$ cat config.mk
export PLATFORM = asap7
export DESIGN_NAME = instr_encode
export DESIGN_NICKNAME = d
export VERILOG_FILES = /design/src/rtl/instr_encode.sv
export SDC_FILE = /design/constraint.sdc
export NUM_CORES = 1
export LEC_CHECK = 0
export ABC_CLOCK_PERIOD_IN_PS = 610
export BUFFER_PORTS_ARGS = -buffer_cell BUFx2_ASAP7_75t_R
export CAP_MARGIN = 10
export CORE_MARGIN = 1.5
export CORE_UTILIZATION = 41
export CORNER = TC
export DETAILED_ROUTE_END_ITERATION = 7
export GPL_TIMING_DRIVEN = 1
export PLACE_DENSITY_LB_ADDON = 0.15
export SLEW_MARGIN = 20
export SYNTH_ARGS = -nofsm -noshare
export SYNTH_HDL_FRONTEND = slang
export SYNTH_SLANG_ARGS = --single-unit
$ cat constraint.sdc
# times in ps, capacitances in fF
create_clock -name clk -period 610 [get_ports clk]
set_clock_uncertainty 5 [all_clocks]
set_input_delay 61 -clock clk [delete_from_list [all_inputs] [get_ports clk]]
set_output_delay 61 -clock clk [all_outputs]
set_load 5 [all_outputs]
$ cat src/rtl/instr_encode.sv
// instr_encode: two-stage valid/ready pipeline that assembles RV32I
// instruction words from a field bundle.
// S1 registers the raw bundle. S2 holds the assembled word and its error flag.
// An illegal bundle is replaced by a NOP and flagged on err.
module instr_encode #(
    parameter int CNT_W = 16
) (
    input  logic             clk,
    input  logic             rst_n,
    input  logic             in_valid,
    output logic             in_ready,
    input  logic [2:0]       fmt,
    input  logic [6:0]       opcode,
    input  logic [2:0]       funct3,
    input  logic [6:0]       funct7,
    input  logic [4:0]       rd,
    input  logic [4:0]       rs1,
    input  logic [4:0]       rs2,
    input  logic [31:0]      imm,
    output logic             out_valid,
    input  logic             out_ready,
    output logic [31:0]      instr,
    output logic             err,
    output logic [CNT_W-1:0] enc_count,
    output logic [CNT_W-1:0] err_count
);

    localparam logic [2:0]       FMT_R   = 3'd0;
    localparam logic [2:0]       FMT_I   = 3'd1;
    localparam logic [2:0]       FMT_S   = 3'd2;
    localparam logic [2:0]       FMT_B   = 3'd3;
    localparam logic [2:0]       FMT_U   = 3'd4;
    localparam logic [2:0]       FMT_J   = 3'd5;
    localparam logic [31:0]      NOP     = 32'h0000_0013;
    localparam logic [CNT_W-1:0] CNT_ONE = {{(CNT_W-1){1'b0}}, 1'b1};
    localparam logic [CNT_W-1:0] CNT_MAX = {CNT_W{1'b1}};

    // Stage 1: registered bundle
    logic        r_s1_valid;
    logic [2:0]  r_fmt;
    logic [6:0]  r_opcode;
    logic [2:0]  r_funct3;
    logic [6:0]  r_funct7;
    logic [4:0]  r_rd;
    logic [4:0]  r_rs1;
    logic [4:0]  r_rs2;
    logic [31:0] r_imm;

    // Stage 2: assembled word
    logic             r_s2_valid;
    logic [31:0]      r_instr;
    logic             r_err;
    logic [CNT_W-1:0] r_enc_count;
    logic [CNT_W-1:0] r_err_count;

    logic        w_s1_adv;
    logic        w_s2_adv;
    logic        w_out_hs;
    logic [31:0] w_word;
    logic        w_fmt_bad;
    logic        w_imm_bad;
    logic        w_err;
    logic [31:0] w_instr;
    logic        w_hi11_same;
    logic        w_hi12_same;
    logic        w_hi20_same;

    // A stage may take new data when it is empty or its content moves on.
    assign w_s2_adv = ~r_s2_valid | out_ready;
    assign w_s1_adv = ~r_s1_valid | w_s2_adv;
    assign in_ready = w_s1_adv;
    assign w_out_hs = r_s2_valid & out_ready;

    // Sign-extension checks: the upper bits must all be copies of the sign bit.
    assign w_hi11_same = (&r_imm[31:11]) | ~(|r_imm[31:11]);
    assign w_hi12_same = (&r_imm[31:12]) | ~(|r_imm[31:12]);
    assign w_hi20_same = (&r_imm[31:20]) | ~(|r_imm[31:20]);

    // Scatter the fields by format and flag immediates that do not fit.
    always_comb begin
        w_word    = 32'h0;
        w_fmt_bad = 1'b0;
        w_imm_bad = 1'b0;
        case (r_fmt)
            FMT_R: begin
                w_word = {r_funct7, r_rs2, r_rs1, r_funct3, r_rd, r_opcode};
            end
            FMT_I: begin
                w_word    = {r_imm[11:0], r_rs1, r_funct3, r_rd, r_opcode};
                w_imm_bad = ~w_hi11_same;
            end
            FMT_S: begin
                w_word    = {r_imm[11:5], r_rs2, r_rs1, r_funct3, r_imm[4:0], r_opcode};
                w_imm_bad = ~w_hi11_same;
            end
            FMT_B: begin
                w_word    = {r_imm[12], r_imm[10:5], r_rs2, r_rs1, r_funct3,
                             r_imm[4:1], r_imm[11], r_opcode};
                w_imm_bad = r_imm[0] | ~w_hi12_same;
            end
            FMT_U: begin
                w_word    = {r_imm[31:12], r_rd, r_opcode};
                w_imm_bad = |r_imm[11:0];
            end
            FMT_J: begin
                w_word    = {r_imm[20], r_imm[10:1], r_imm[11], r_imm[19:12], r_rd, r_opcode};
                w_imm_bad = r_imm[0] | ~w_hi20_same;
            end
            default: begin
                w_fmt_bad = 1'b1;
            end
        endcase
    end

    assign w_err   = w_fmt_bad | w_imm_bad | (r_opcode[1:0] != 2'b11);
    assign w_instr = w_err ? NOP : w_word;

    // Stage 1: capture the bundle whenever the stage is free to advance.
    always_ff @(posedge clk or negedge rst_n) begin
        if (!rst_n) begin
            r_s1_valid <= 1'b0;
            r_fmt      <= 3'd0;
            r_opcode   <= 7'd0;
            r_funct3   <= 3'd0;
            r_funct7   <= 7'd0;
            r_rd       <= 5'd0;
            r_rs1      <= 5'd0;
            r_rs2      <= 5'd0;
            r_imm      <= 32'd0;
        end else if (w_s1_adv) begin
            r_s1_valid <= in_valid;
            if (in_valid) begin
                r_fmt    <= fmt;
                r_opcode <= opcode;
                r_funct3 <= funct3;
                r_funct7 <= funct7;
                r_rd     <= rd;
                r_rs1    <= rs1;
                r_rs2    <= rs2;
                r_imm    <= imm;
            end
        end
    end

    // Stage 2: hold the assembled word until the consumer takes it.
    always_ff @(posedge clk or negedge rst_n) begin
        if (!rst_n) begin
            r_s2_valid <= 1'b0;
            r_instr    <= 32'd0;
            r_err      <= 1'b0;
        end else if (w_s2_adv) begin
            r_s2_valid <= r_s1_valid;
            if (r_s1_valid) begin
                r_instr <= w_instr;
                r_err   <= w_err;
            end
        end
    end

    // Saturating handshake counters.
    always_ff @(posedge clk or negedge rst_n) begin
        if (!rst_n) begin
            r_enc_count <= '0;
            r_err_count <= '0;
        end else if (w_out_hs) begin
            if (r_enc_count != CNT_MAX) begin
                r_enc_count <= r_enc_count + CNT_ONE;
            end
            if (r_err && (r_err_count != CNT_MAX)) begin
                r_err_count <= r_err_count + CNT_ONE;
            end
        end
    end

    assign out_valid = r_s2_valid;
    assign instr     = r_instr;
    assign err       = r_err;
    assign enc_count = r_enc_count;
    assign err_count = r_err_count;

endmodule
# Word-level counts from Yosys, hierarchy flattened
# Index checks and enable logic that the tools add are counted.
# word_totals
ff_bits	134
inputBits	71
mem_count	0
latchBits	0
romBits	0
word_cells	61
mem_bits_rw	0
# classes
muxes	4
n_div	0
n_addsub	2
mul	0
n_bitwise	18
n_shift	0
magnitude_cmp	0
n_eq_ne	8
n_reduce_logical	15
# ops
cell	n
$pmux W32 S6	1
$add A16 B1 Y16 const B	2
$mux W32	1
$ne A16 B16 Y1 const B	2
$reduce_or A12 Y1	2
$reduce_and A21 Y1	1
$reduce_or A21 Y1	1
$reduce_and A20 Y1	1
$reduce_or A20 Y1	1
$reduce_and A12 Y1	1
$or A1 B1 Y1	9
$not A1 Y1	8
$reduce_and A2 Y1	4
$eq A3 B2 Y1 const B	2
$eq A3 B3 Y1 const B	2
$reduce_or A6 Y1	1
$pmux W1 S4	1
$eq A3 B1 Y1 const B	1
$logic_not A3 Y1	1
$ne A2 B2 Y1 const B	1
$reduce_or A2 Y1	1
$and A1 B1 Y1	1
$logic_and A1 B1 Y1	1
$mux W1	1

# Longest topological paths before layout
# Gate-level depths: netlist of run 1.
# depth
word_depth	9
mapped_depth	7
mapped_depth_nobuf	5

# Least setup slack after synthesis of run 1
# OpenSTA, ideal clock, no wires.
# synth_timing
path_kind	register to register
start	register r_err_count[1] (netlist: err_count[1])
end	register r_err_count[12] (netlist: err_count[12])
t_required_ps	577.1
path_stages_with_launch	8
n_path_buf	2
path_slack_ps	293.9
setup_ps	27.9
t_arrival_ps	283.2
cell_sequence	DFFASRHQNx1 OR4x1 OR5x1 BUFx3 OAI21x1 BUFx6f OR3x1 XNOR2x1
# synth_via
elab_chain_cells	3
elab_cells_between_ends	4
cone_classes	add/sub (1); eq/ne (1); reduce/logical (2)
# synth_rtl
element	line	rtl
start: declaration	54	logic [CNT_W-1:0] r_err_count;
start signal: assignment	170	r_err_count <= r_err_count + CNT_ONE;
branches (longest 3 deep; another with $add A16 B1 Y16)	--	
# Several ways; the timed one is not identified.
# A chain may end at the register's enable or synchronous reset.

# Worst setup path after layout of run 1
# layout_timing
start	register r_fmt[1]
end	register r_instr[5] (netlist: instr[5])
# layout_via
elab_chain_cells	6
elab_cells_between_ends	14
cone_classes	eq/ne (5); mux (4); bitwise (2); reduce/logical (3)
# layout_rtl
element	line	rtl
start: declaration	40	logic [2:0] r_fmt;
start signal: assignment	133	r_fmt <= fmt;
$eq A3 B2 Y1, or another cell as far along	84	case (r_fmt)
$reduce_or A2 Y1 (no source line) or $reduce_or A6 Y1 (tied branches)	--	
$pmux W1 S4 or $mux W1 (tied branches)	84	
$or A1 B1 Y1 (2 in series)	115	assign w_err = w_fmt_bad | w_imm_bad | (r_opcode[1:0] != 2'b11);
$mux W32 (*)	116	assign w_instr = w_err ? NOP : w_word;
end signal: assignment	154	r_instr <= w_instr;
end: declaration	51	logic [31:0] r_instr;
# Mark *: on every way between the ends. The rest lies on a longest branch, timed or not.

==> results of run 1 <==
==> final timing paths <==
| check | to | start |
|---|---|---|
| hold / removal | out_valid | out_ready |
| setup / recovery | instr[5] | r_fmt[1] |
| hold reg to reg | instr[1] | instr[1] |
| min in group asynchronous | err_count[11] | rst_n |
| max in group asynchronous | r_imm[21] | rst_n |
| setup reg to reg | instr[5] | r_fmt[1] |
==> logic make-up (layout without fill, tap and decap cells) <==
| family | after synthesis | in the layout |
|---|---|---|
| XOR/XNOR | 22 | 22 |
| AND/OR/NAND/NOR | 176 | 176 |
| other | 1 | 133 |
| flip-flops | 133 | 133 |
| buffers and inverters | 122 | 328 |
| AO/OA/AOI/OAI | 161 | 161 |
==> power breakdown <==
group / switching [uW] / leakage, uW / internal, uW
sequential: 41.8 / 0.0222 / 249
clock: 101 / 0.00721 / 156
combinational: 124 / 0.0522 / 97.2
total: 267 / 0.0816 / 502
==> repair_timing <==
action / 4_1_cts / 5_1_grt
endpoints found under the setup margin: 0 / 0
hold endpoints to repair: 69 / 20
setup buffers: 0 / 0
hold buffers: 69 / 2
==> placed cells by master (no fill, tap or decap), drive strengths merged <==
master and n:
AND5 1, XNOR2 21, OA22 1, OR3 35, XOR2 1, AO32 35, OA21 7, OA211 3
OR4 19, OAI21 29, AND4 7, TIEHI 133, AOI211 1, OR5 5, NOR3 2, NAND2 5
OR2 15, AO31 1, INV 88, AND3 4, DFFASRHQN 133, AND2 11, AOI22 2, NOR2 72
AOI21 1, AO21 75, BUF 240, OAI22 6
==> synthesized netlist by cell type, types with 6 or more instances <==
cell | instances | share of area
OAI21x1_ASAP7_75t_R | 29 | 0.036
OR2x2_ASAP7_75t_R | 15 | 0.014
AND2x2_ASAP7_75t_R | 11 | 0.010
INVx1_ASAP7_75t_R | 82 | 0.038
BUFx2_ASAP7_75t_R | 38 | 0.030
XNOR2x2_ASAP7_75t_R | 16 | 0.027
NOR2x1_ASAP7_75t_R | 72 | 0.067
OAI22x1_ASAP7_75t_R | 6 | 0.0093
AO21x1_ASAP7_75t_R | 75 | 0.070
OR3x1_ASAP7_75t_R | 35 | 0.033
AO32x1_ASAP7_75t_R | 35 | 0.044
OA21x2_ASAP7_75t_R | 7 | 0.0076
OR4x1_ASAP7_75t_R | 19 | 0.021
DFFASRHQNx1_ASAP7_75t_R | 133 | 0.54
AND4x1_ASAP7_75t_R | 7 | 0.0076
==> per-layer routing <==
metal  vias up  wire, microns  global-route usage
M5           0             92              0.0262
M4          88            191              0.0296
M1        2599              -                   -
M3         371           1030               0.157
M6           0              0                   0
M2        3765            778               0.167
M7           -              0                   0
==> final cells by class <==
cell class | count | share of cell area
flip-flops and latches | 133 | 0.416
multi-input cells | 359 | 0.302
repair buffers | 215 | 0.136
tie cells | 133 | 0.0480
clock buffers | 25 | 0.0378
inverters | 82 | 0.0296
well taps | 110 | 0.0265
clock inverters | 6 | 0.00385
==> critical path, stage by stage, from the launching register on <==
cell and delay, ps:
DFFASRHQNx1_ASAP7_75t_R 99, INVx1_ASAP7_75t_R 95, OR3x1_ASAP7_75t_R 50, OR3x1_ASAP7_75t_R 28
OA211x2_ASAP7_75t_R 71, AO32x1_ASAP7_75t_R 46
==> sequential cells by signal, indices dropped and copies added (netlist names) <==
register,cells
r_imm,32
instr,31
enc_count,16
err_count,16
r_funct7,7
r_opcode,7
r_rd,5
r_rs1,5
r_rs2,5
r_fmt,3
r_funct3,3
err,1
out_valid,1
r_s1_valid,1
==> stage by stage <==
| stage | power, uW | setup slack [ps] | instances |
|---|---|---|---|
| 2_1_floorplan | 458 | 294 | 747 |
| 3_3_place_gp | 506 | 217 | 959 |
| 3_5_place_dp | 508 | 209 | 959 |
| 4_1_cts | 772 | 205 | 1059 |
| 5_1_grt | 795 | 184 | 1063 |
| 6_report | 769 | 201 | 1063 |
==> flow_results.xml, run 1 <==
<?xml version="1.0" encoding="UTF-8"?>
<metrics>
  <group name="logic_synthesis">
    <metric name="main_combinational_cell_family_by_area_after_synthesis" unit="">compound AO/OA/AOI/OAI gates</metric>
    <metric name="yosysSeqAreaShare" unit="">0.538</metric>
    <metric name="async_flop_share" unit="">1.00</metric>
    <metric name="synthesis.area_per_instance" unit="sq um">0.152</metric>
    <metric name="ys.flop_type" unit="">DFFASRHQNx1_ASAP7_75t_R</metric>
    <metric name="post_synth_fa_ha_maj_area_fraction" unit="">0</metric>
    <metric name="synth_cell_type_count" unit="">31</metric>
    <metric name="synth_compound_gate_area_share" unit="">0.181</metric>
    <metric name="postSynthRegisterBits" unit="">133</metric>
    <metric name="yosys_warnings" unit="">1</metric>
    <metric name="netlist_instances" unit="">615</metric>
    <metric name="synth_xor_xnor_area_share" unit="">0.0384</metric>
    <metric name="syn-cell-area" unit="sq um">93.7</metric>
    <metric name="synth_simple_gate_area_share" unit="">0.172</metric>
  </group>
  <group name="floorplan">
    <metric name="die_area" unit="sq um">328</metric>
    <metric name="chipHeight" unit="microns">18.1</metric>
    <metric name="core_region_area" unit="sq um">224</metric>
    <metric name="row_count" unit="">55</metric>
    <metric name="die_w" unit="microns">18.1</metric>
    <metric name="pin_count" unit="">138</metric>
    <metric name="effective_utilization_at_floorplan" unit="">0.419</metric>
  </group>
  <group name="timing">
    <metric name="worst-slew-pin-transition" unit="ps">248</metric>
    <metric name="crit_share_post_route" unit="">0.671</metric>
    <metric name="slew_viol_final" unit="">0</metric>
    <metric name="worst_slew_margin_rel" unit="">0.224</metric>
    <metric name="fin_hold_ws" unit="ps">8.62</metric>
    <metric name="setup_total_negative_slack" unit="ps">0</metric>
    <metric name="finalHoldViolCount" unit="">0</metric>
    <metric name="timing.final.setup_violations" unit="">0</metric>
    <metric name="rsz0062_at_grt" unit="">false</metric>
    <metric name="achievable-frequency" unit="GHz">2.44</metric>
    <metric name="post_layout_min_period" unit="ps">409</metric>
  </group>
  <group name="outcome">
    <metric name="status" unit="">finished, final reports clean</metric>
  </group>
  <group name="setup_path">
    <metric name="worst-r2r-setup-slack" unit="ps">201</metric>
    <metric name="timing.critical_path.fanout_max" unit="">31</metric>
    <metric name="endpoint_arrival_time_on_the_critical_path" unit="ps">478</metric>
    <metric name="worst-endpoint-required" unit="ps">679</metric>
    <metric name="setup.worst_path.class" unit="">reg2reg</metric>
    <metric name="ff2ff_path_depth" unit="">5</metric>
    <metric name="critical_path_sink_type" unit="">register</metric>
    <metric name="critical_path.startpoint_type" unit="">register</metric>
  </group>
  <group name="cells_and_area">
    <metric name="antennaDiodeCount" unit="">0</metric>
    <metric name="final_layout_size_suffix_gt1_frac" unit="">0.316</metric>
    <metric name="finalNetCount" unit="">1012</metric>
    <metric name="final-seq-area" unit="sq um">50.4</metric>
    <metric name="layout.filler_cells" unit="">1210</metric>
    <metric name="multi_input_area" unit="sq um">36.6</metric>
    <metric name="final_design_area_no_fill" unit="sq um">121</metric>
    <metric name="synthToLayoutAreaGrowth" unit="%">29.4</metric>
    <metric name="final_core_utilization" unit="">0.542</metric>
  </group>
  <group name="hold_path">
    <metric name="worst_hold_path_type" unit="">in2reg</metric>
    <metric name="min_delay_path_depth" unit="">3</metric>
  </group>
  <group name="route">
    <metric name="post_drt_via_cell_ratio" unit="">6.42</metric>
    <metric name="detailedRoute.firstIterationViolations" unit="">189</metric>
    <metric name="dr.pass1.iters" unit="">3</metric>
    <metric name="detailroute.via_count" unit="">6823</metric>
    <metric name="drc" unit="">0</metric>
    <metric name="postRouteWirelength" unit="microns">2100</metric>
    <metric name="postRouteAntennaNets" unit="">0</metric>
    <metric name="routedWlPerCell" unit="microns">1.97</metric>
  </group>
  <group name="power">
    <metric name="power.static_leakage" unit="uW">0.0816</metric>
    <metric name="ir_worst_vdd" unit="V">0.00289</metric>
    <metric name="cellPowerDensity" unit="mW/mm^2">6350</metric>
  </group>
  <group name="clock_tree">
    <metric name="clock_tree_buffer_depth" unit="">2</metric>
    <metric name="tritoncts" unit="">built</metric>
    <metric name="cts.htree.levels" unit="">4</metric>
    <metric name="ctsRootBufferMaster" unit="">BUFx4_ASAP7_75t_R</metric>
    <metric name="worst_skew_pair.late_latency" unit="ps">84</metric>
    <metric name="postCtsResizedCells" unit="">0</metric>
    <metric name="cts_made_buffers" unit="">17</metric>
    <metric name="clock_sinks" unit="">133</metric>
    <metric name="clk_pin_slew" unit="ps">14</metric>
  </group>
  <group name="placed_design">
    <metric name="dp_hpwl" unit="microns">1570</metric>
    <metric name="placed_area" unit="sq um">110</metric>
    <metric name="finalWeightedCongestion" unit="">0.536</metric>
    <metric name="place.port_buffers" unit="">137</metric>
  </group>
  <group name="global_routing">
    <metric name="grt_first_pass_wirelength" unit="microns">3280</metric>
    <metric name="leftover_overflow_at_the_end_of_global_routing" unit="">0</metric>
    <metric name="grt_pass1_vias" unit="">6535</metric>
    <metric name="groute.usage.overall" unit="">0.0775</metric>
    <metric name="pin_count_of_the_biggest_net_entering_global_routing" unit="">97</metric>
  </group>
  <group name="run">
    <metric name="cap_viol_max_count" unit="">0</metric>
  </group>
</metrics>
No activity file was read; power rests on OpenSTA's default activity.
==> inputs of run 2 (changes only) <==
- ABC_CLOCK_PERIOD_IN_PS: 610 -> 331
- clock period: 610 -> 331 ps (I/O delays scaled with it)
==> run 2 against run 1 <==
Net effect: clock power grew 89%; sequential cell count unchanged; critical path depth grew 1; sequential share of layout area decreased by 3.5 points; hold slack worse by 2.9 ps; utilization up 5.0 points; via count is 12% higher; power rose by 94%; critical endpoint is now r_opcode[5]; largest cell class unchanged; highest routed layer unchanged.
==> flow_results.xml, run 2 (synthesis results as in run 1) <==
<?xml version="1.0" encoding="UTF-8"?>
<metrics>
  <group name="floorplan">
    <metric name="row_count" unit="">55</metric>
    <metric name="die_area" unit="sq um">328</metric>
    <metric name="die_w" unit="microns">18.1</metric>
    <metric name="core_region_area" unit="sq um">224</metric>
    <metric name="pin_count" unit="">138</metric>
    <metric name="effective_utilization_at_floorplan" unit="">0.419</metric>
    <metric name="chipHeight" unit="microns">18.1</metric>
  </group>
  <group name="clock_tree">
    <metric name="tritoncts" unit="">built</metric>
    <metric name="clock_tree_buffer_depth" unit="">2</metric>
    <metric name="postCtsResizedCells" unit="">0</metric>
    <metric name="worst_skew_pair.late_latency" unit="ps">84</metric>
    <metric name="cts_made_buffers" unit="">17</metric>
    <metric name="cts.htree.levels" unit="">4</metric>
    <metric name="clock_sinks" unit="">133</metric>
    <metric name="ctsRootBufferMaster" unit="">BUFx4_ASAP7_75t_R</metric>
    <metric name="clk_pin_slew" unit="ps">14</metric>
  </group>
  <group name="setup_path">
    <metric name="critical_path_sink_type" unit="">register</metric>
    <metric name="critical_path.startpoint_type" unit="">register</metric>
    <metric name="timing.critical_path.fanout_max" unit="">68</metric>
    <metric name="endpoint_arrival_time_on_the_critical_path" unit="ps">380</metric>
    <metric name="ff2ff_path_depth" unit="">6</metric>
    <metric name="setup.worst_path.class" unit="">reg2reg</metric>
    <metric name="worst-endpoint-required" unit="ps">390</metric>
  </group>
  <group name="cells_and_area">
    <metric name="most_frequent_standard_cell_in_the_layout_excluding_fill_and_tap_cells" unit="">BUFx2_ASAP7_75t_R</metric>
    <metric name="largest_register" unit="">r_imm</metric>
    <metric name="antennaDiodeCount" unit="">0</metric>
    <metric name="finalNetCount" unit="">1165</metric>
    <metric name="synthToLayoutAreaGrowth" unit="%">41.4</metric>
    <metric name="final_layout_size_suffix_gt1_frac" unit="">0.410</metric>
    <metric name="mostFrequentLayoutCells" unit="">BUFx2_ASAP7_75t_R, DFFASRHQNx1_ASAP7_75t_R, TIEHIx1_ASAP7_75t_R</metric>
    <metric name="largest_register_ffs" unit="">32</metric>
  </group>
  <group name="hold_path">
    <metric name="worst_hold_path_type" unit="">in2async</metric>
  </group>
  <group name="timing">
    <metric name="crit_share_post_route" unit="">0.970</metric>
    <metric name="rsz0062_at_grt" unit="">false</metric>
    <metric name="timing.final.setup_violations" unit="">0</metric>
    <metric name="worst-slew-pin-transition" unit="ps">232</metric>
    <metric name="worst_slew_margin_rel" unit="">0.275</metric>
    <metric name="setup_total_negative_slack" unit="ps">0</metric>
    <metric name="achievable-frequency" unit="GHz">3.11</metric>
    <metric name="post_layout_min_period" unit="ps">321</metric>
    <metric name="slew_viol_final" unit="">0</metric>
    <metric name="finalHoldViolCount" unit="">0</metric>
  </group>
  <group name="power">
    <metric name="power.static_leakage" unit="uW">0.0930</metric>
    <metric name="ir_worst_vdd" unit="V">0.00550</metric>
    <metric name="cellPowerDensity" unit="mW/mm^2">11300</metric>
    <metric name="post-layout-total-power" unit="uW">1490</metric>
  </group>
  <group name="route">
    <metric name="detailroute.via_count" unit="">7656</metric>
    <metric name="detailedRoute.firstIterationViolations" unit="">200</metric>
    <metric name="dr.pass1.iters" unit="">4</metric>
    <metric name="routedWlPerCell" unit="microns">1.85</metric>
    <metric name="postRouteAntennaNets" unit="">0</metric>
    <metric name="drc" unit="">0</metric>
    <metric name="amount_of_wire_on_m4_after_detailed_routing" unit="microns">205</metric>
    <metric name="m2Wirelength" unit="microns">813</metric>
    <metric name="m3_wirelength" unit="microns">1150</metric>
    <metric name="post_drt_via_cell_ratio" unit="">6.30</metric>
    <metric name="postRouteWirelength" unit="microns">2250</metric>
  </group>
  <group name="global_routing">
    <metric name="pin_count_of_the_biggest_net_entering_global_routing" unit="">69</metric>
    <metric name="grt_first_pass_wirelength" unit="microns">3590</metric>
    <metric name="grt_pass1_vias" unit="">7280</metric>
    <metric name="leftover_overflow_at_the_end_of_global_routing" unit="">0</metric>
    <metric name="groute.usage.overall" unit="">0.0840</metric>
  </group>
  <group name="placed_design">
    <metric name="dp_hpwl" unit="microns">1600</metric>
    <metric name="finalWeightedCongestion" unit="">0.533</metric>
    <metric name="place.port_buffers" unit="">137</metric>
  </group>
  <group name="outcome">
    <metric name="status" unit="">finished, final reports clean</metric>
  </group>
  <group name="run">
    <metric name="cap_viol_max_count" unit="">0</metric>
  </group>
</metrics>
-- run 2: cell count changes in the layout (fill, tap and decap cells not counted), sizes merged --
| cell | change |
|---|---|
| BUF | +154 |
| INV | -1 |
-- run 2: per-stage QoR --
step                instance area, sq um  hold WS, ps  setup WS, ps  utilization  std cells
floorplan                           99.5         6.94          14.9            -        747
global placement                     112         50.4          18.5        0.500        975
detailed placement                   112         51.2          12.4        0.500        975
CTS                                  132        0.195          11.3        0.590       1209
global route                         132         1.71        0.0615        0.592       1216
finish                               132         5.74          9.90        0.592       1216
-- run 2: path summary, 6_finish.rpt --
kind | from | slack (ps) | endpoint
max | out_valid | 10 | r_opcode[5]
min | rst_n | 6 | instr[26]
max reg2reg | out_valid | 10 | r_opcode[5]
min reg2reg | instr[1] | 51 | instr[1]
max in group asynchronous | rst_n | 214 | r_imm[5]
min in group clk | out_ready | 14 | out_valid
-- run 2: critical path: stages (launching register included) --
cell,delay [ps]
DFFASRHQNx1_ASAP7_75t_R,81
OR3x1_ASAP7_75t_R,47
AND2x2_ASAP7_75t_R,30
BUFx10_ASAP7_75t_R,31
NOR2x1_ASAP7_75t_R,25
AO21x1_ASAP7_75t_R,20
BUFx2_ASAP7_75t_R,18
-- run 2: timing repair --
action,in CTS,in global routing
hold buffers,203,7
hold endpoints to repair,118,7
setup buffers,0,0
-- run 2: final cells by class --
| cell class | count | area (sq um) |
|---|---|---|
| fillers | 1154 | 91.3 |
| flip-flops and latches | 133 | 50.4 |
| multi-input cells | 359 | 36.6 |
| repair buffers | 368 | 27.6 |
| tie cells | 133 | 5.82 |
| clock buffers | 26 | 4.75 |
| inverters | 82 | 3.59 |
| well taps | 110 | 3.21 |
| clock inverters | 5 | 0.423 |
-- run 2: routing by layer --
metal	part of all wire	vias up	global-route usage
M4	0.091	86	0.0276
M2	0.36	4208	0.185
M5	0.037	0	0.0229
M7	0	-	0
M3	0.51	457	0.175
M1	-	2905	-
M6	0	0	0
-- run 2: report_power, final --
part | total, uW | switching [uW] | leakage (uW) | internal [uW]
registers | 531 | 72.6 | 0.0222 | 459
logic | 476 | 251 | 0.0635 | 225
clock network | 486 | 190 | 0.00743 | 296
total | 1490 | 513 | 0.0930 | 980
==> inputs of run 3 (changes only) <==
- CORE_UTILIZATION: 41 -> 50
==> run 3 against run 2 <==
Net effect: cell count increased by 0.16%; routed wire length grew 0.58%; non-clock buffer count up 10; power about the same; count of clock-buffer cells in the layout down 4; register-to-register slack gained 5 ps; sequential power about the same; maximum frequency rose by 1.4%; worst setup slack gained 4.5 ps; largest cell class unchanged; largest power group unchanged; highest routed layer unchanged.
==> flow_results.xml, run 3 (synthesis results as in run 1) <==
<?xml version="1.0" encoding="UTF-8"?>
<metrics>
  <group name="outcome">
    <metric name="status" unit="">finished, final reports clean</metric>
  </group>
  <group name="route">
    <metric name="postRouteAntennaNets" unit="">0</metric>
    <metric name="detailroute.via_count" unit="">7817</metric>
    <metric name="detailedRoute.firstIterationViolations" unit="">216</metric>
    <metric name="post_drt_via_cell_ratio" unit="">6.42</metric>
    <metric name="dr.pass1.iters" unit="">4</metric>
    <metric name="drc" unit="">0</metric>
    <metric name="postRouteWirelength" unit="microns">2270</metric>
    <metric name="routedWlPerCell" unit="microns">1.86</metric>
  </group>
  <group name="setup_path">
    <metric name="worst_r2r_startpoint" unit="">r_fmt[1]</metric>
    <metric name="worst-r2r-setup-slack" unit="ps">14</metric>
    <metric name="timing.critical_path.fanout_max" unit="">31</metric>
    <metric name="critical_path.startpoint_type" unit="">register</metric>
    <metric name="setup.worst_path.class" unit="">reg2reg</metric>
    <metric name="worst-endpoint-required" unit="ps">401</metric>
    <metric name="endpoint_arrival_time_on_the_critical_path" unit="ps">387</metric>
    <metric name="ff2ff_path_depth" unit="">6</metric>
    <metric name="critPathLaunch" unit="">r_fmt[1]</metric>
    <metric name="worstReg2RegEnd" unit="">instr[5]</metric>
    <metric name="critical_path_sink_type" unit="">register</metric>
  </group>
  <group name="timing">
    <metric name="crit_share_post_route" unit="">0.956</metric>
    <metric name="setup_total_negative_slack" unit="ps">0</metric>
    <metric name="achievable-frequency" unit="GHz">3.16</metric>
    <metric name="fin_hold_ws" unit="ps">14.7</metric>
    <metric name="worst-slew-pin-transition" unit="ps">134</metric>
    <metric name="rsz0062_at_grt" unit="">false</metric>
    <metric name="finalHoldViolCount" unit="">0</metric>
    <metric name="timing.final.setup_violations" unit="">0</metric>
    <metric name="slew_viol_final" unit="">0</metric>
    <metric name="post_layout_min_period" unit="ps">317</metric>
    <metric name="worst_slew_margin_rel" unit="">0.580</metric>
  </group>
  <group name="clock_tree">
    <metric name="ctsRootBufferMaster" unit="">BUFx4_ASAP7_75t_R</metric>
    <metric name="cts.htree.levels" unit="">4</metric>
    <metric name="cts_made_buffers" unit="">17</metric>
    <metric name="clock_sinks" unit="">133</metric>
    <metric name="tritoncts" unit="">built</metric>
    <metric name="cts.repair_timing.setup_buffer_count" unit="">0</metric>
    <metric name="worst_skew_pair.late_latency" unit="ps">84</metric>
    <metric name="clock_tree_buffer_depth" unit="">2</metric>
    <metric name="clk_pin_slew" unit="ps">15</metric>
  </group>
  <group name="global_routing">
    <metric name="grt_first_pass_wirelength" unit="microns">3580</metric>
    <metric name="pin_count_of_the_biggest_net_entering_global_routing" unit="">59</metric>
    <metric name="groute.usage.overall" unit="">0.0972</metric>
    <metric name="leftover_overflow_at_the_end_of_global_routing" unit="">0</metric>
    <metric name="grt_pass1_vias" unit="">7352</metric>
  </group>
  <group name="floorplan">
    <metric name="pin_count" unit="">138</metric>
    <metric name="die_area" unit="sq um">278</metric>
    <metric name="row_count" unit="">50</metric>
    <metric name="die_w" unit="microns">16.7</metric>
    <metric name="chipHeight" unit="microns">16.7</metric>
    <metric name="effective_utilization_at_floorplan" unit="">0.508</metric>
    <metric name="core_region_area" unit="sq um">184</metric>
  </group>
  <group name="run">
    <metric name="cap_viol_max_count" unit="">0</metric>
  </group>
  <group name="hold_path">
    <metric name="min_delay_path_depth" unit="">5</metric>
    <metric name="worst_hold_path_type" unit="">in2reg</metric>
    <metric name="worst_hold_path.endpoint" unit="">r_imm[27]</metric>
    <metric name="min-delay-start" unit="">imm[27]</metric>
  </group>
  <group name="power">
    <metric name="cellPowerDensity" unit="mW/mm^2">11200</metric>
    <metric name="ir_worst_vdd" unit="V">0.00535</metric>
    <metric name="post-layout-total-power" unit="uW">1490</metric>
    <metric name="power.static_leakage" unit="uW">0.0940</metric>
  </group>
  <group name="placed_design">
    <metric name="dp_cells" unit="">974</metric>
    <metric name="placed_area" unit="sq um">112</metric>
    <metric name="place.port_buffers" unit="">137</metric>
    <metric name="dp_hpwl" unit="microns">1560</metric>
    <metric name="finalWeightedCongestion" unit="">0.560</metric>
  </group>
  <group name="cells_and_area">
    <metric name="final_layout_size_suffix_gt1_frac" unit="">0.417</metric>
    <metric name="mostFrequentLayoutCells" unit="">BUFx2_ASAP7_75t_R, DFFASRHQNx1_ASAP7_75t_R, TIEHIx1_ASAP7_75t_R</metric>
    <metric name="most_frequent_standard_cell_in_the_layout_excluding_fill_and_tap_cells" unit="">BUFx2_ASAP7_75t_R</metric>
    <metric name="antennaDiodeCount" unit="">0</metric>
    <metric name="synthToLayoutAreaGrowth" unit="%">42.0</metric>
    <metric name="final_cells" unit="">1218</metric>
    <metric name="final_design_area_no_fill" unit="sq um">133</metric>
    <metric name="finalNetCount" unit="">1176</metric>
    <metric name="largest_register_ffs" unit="">32</metric>
    <metric name="layout.filler_cells" unit="">911</metric>
    <metric name="largest_register" unit="">r_imm</metric>
  </group>
</metrics>
## run 3: cell count changes in the layout (fill, tap and decap cells not counted)
cell	delta
INVx5_ASAP7_75t_R	+1
BUFx3_ASAP7_75t_R	+9
BUFx6f_ASAP7_75t_R	+3
BUFx2_ASAP7_75t_R	-3
INVx4_ASAP7_75t_R	+1
OA21x2_ASAP7_75t_R	+1
BUFx8_ASAP7_75t_R	+2
BUFx10_ASAP7_75t_R	-5
INVx3_ASAP7_75t_R	+3
## run 3: repair_timing
| action | CTS | global route |
|---|---|---|
| endpoints found under the hold margin | 127 | 98 |
| hold buffers | 203 | 8 |
| setup endpoints to repair | 0 | 19 |
## run 3: critical path, stage by stage, from the launching register on
cell,delay [ps]
DFFASRHQNx1_ASAP7_75t_R,76
INVx1_ASAP7_75t_R,44
OR3x1_ASAP7_75t_R,41
OR3x1_ASAP7_75t_R,28
OA211x2_ASAP7_75t_R,37
BUFx6f_ASAP7_75t_R,25
AO32x1_ASAP7_75t_R,39
## run 3: cell type report
class	instances	area, sq um	share of cell area
multi-input combinational	360	36.7	0.276
tie	133	5.82	0.0437
inverter	82	3.59	0.0270
clock inverter	10	0.831	0.00625
tap	100	2.92	0.0219
clock buffer	22	4.30	0.0323
timing repair buffer	378	28.4	0.214
sequential	133	50.4	0.379
## run 3: power by group
part / switching, uW / leakage, uW / total (uW) / internal (uW)
Clock: 198 / 0.00731 / 477 / 279
Combinational: 258 / 0.0645 / 487 / 229
Sequential: 69.0 / 0.0222 / 528 / 458
## run 3: worst max path at each step
stage	depth (start not counted)	endpoint
2_1_floorplan	7	err_count[12]
3_3_place_gp	5	instr[18]
3_5_place_dp	5	instr[18]
4_1_cts	5	instr[18]
5_1_grt	5	err_count[5]
6_report	6	instr[5]
## run 3: metrics by stage
step	utilization	setup slack, ps
CTS	0.717	9.70
detailed placement	0.609	11.0
floorplan	-	14.9
global route	0.721	10.9
global placement	0.609	17.8
finish	0.721	14.4
## run 3: per-layer routing
layer	wire, microns	global-route usage	vias to the layer above
M1	-	-	2930
M2	793	0.217	4292
M3	1180	0.203	511
M4	215	0.0272	84
M5	73	0.0266	0
M6	0	0	0
M7	0	0	-
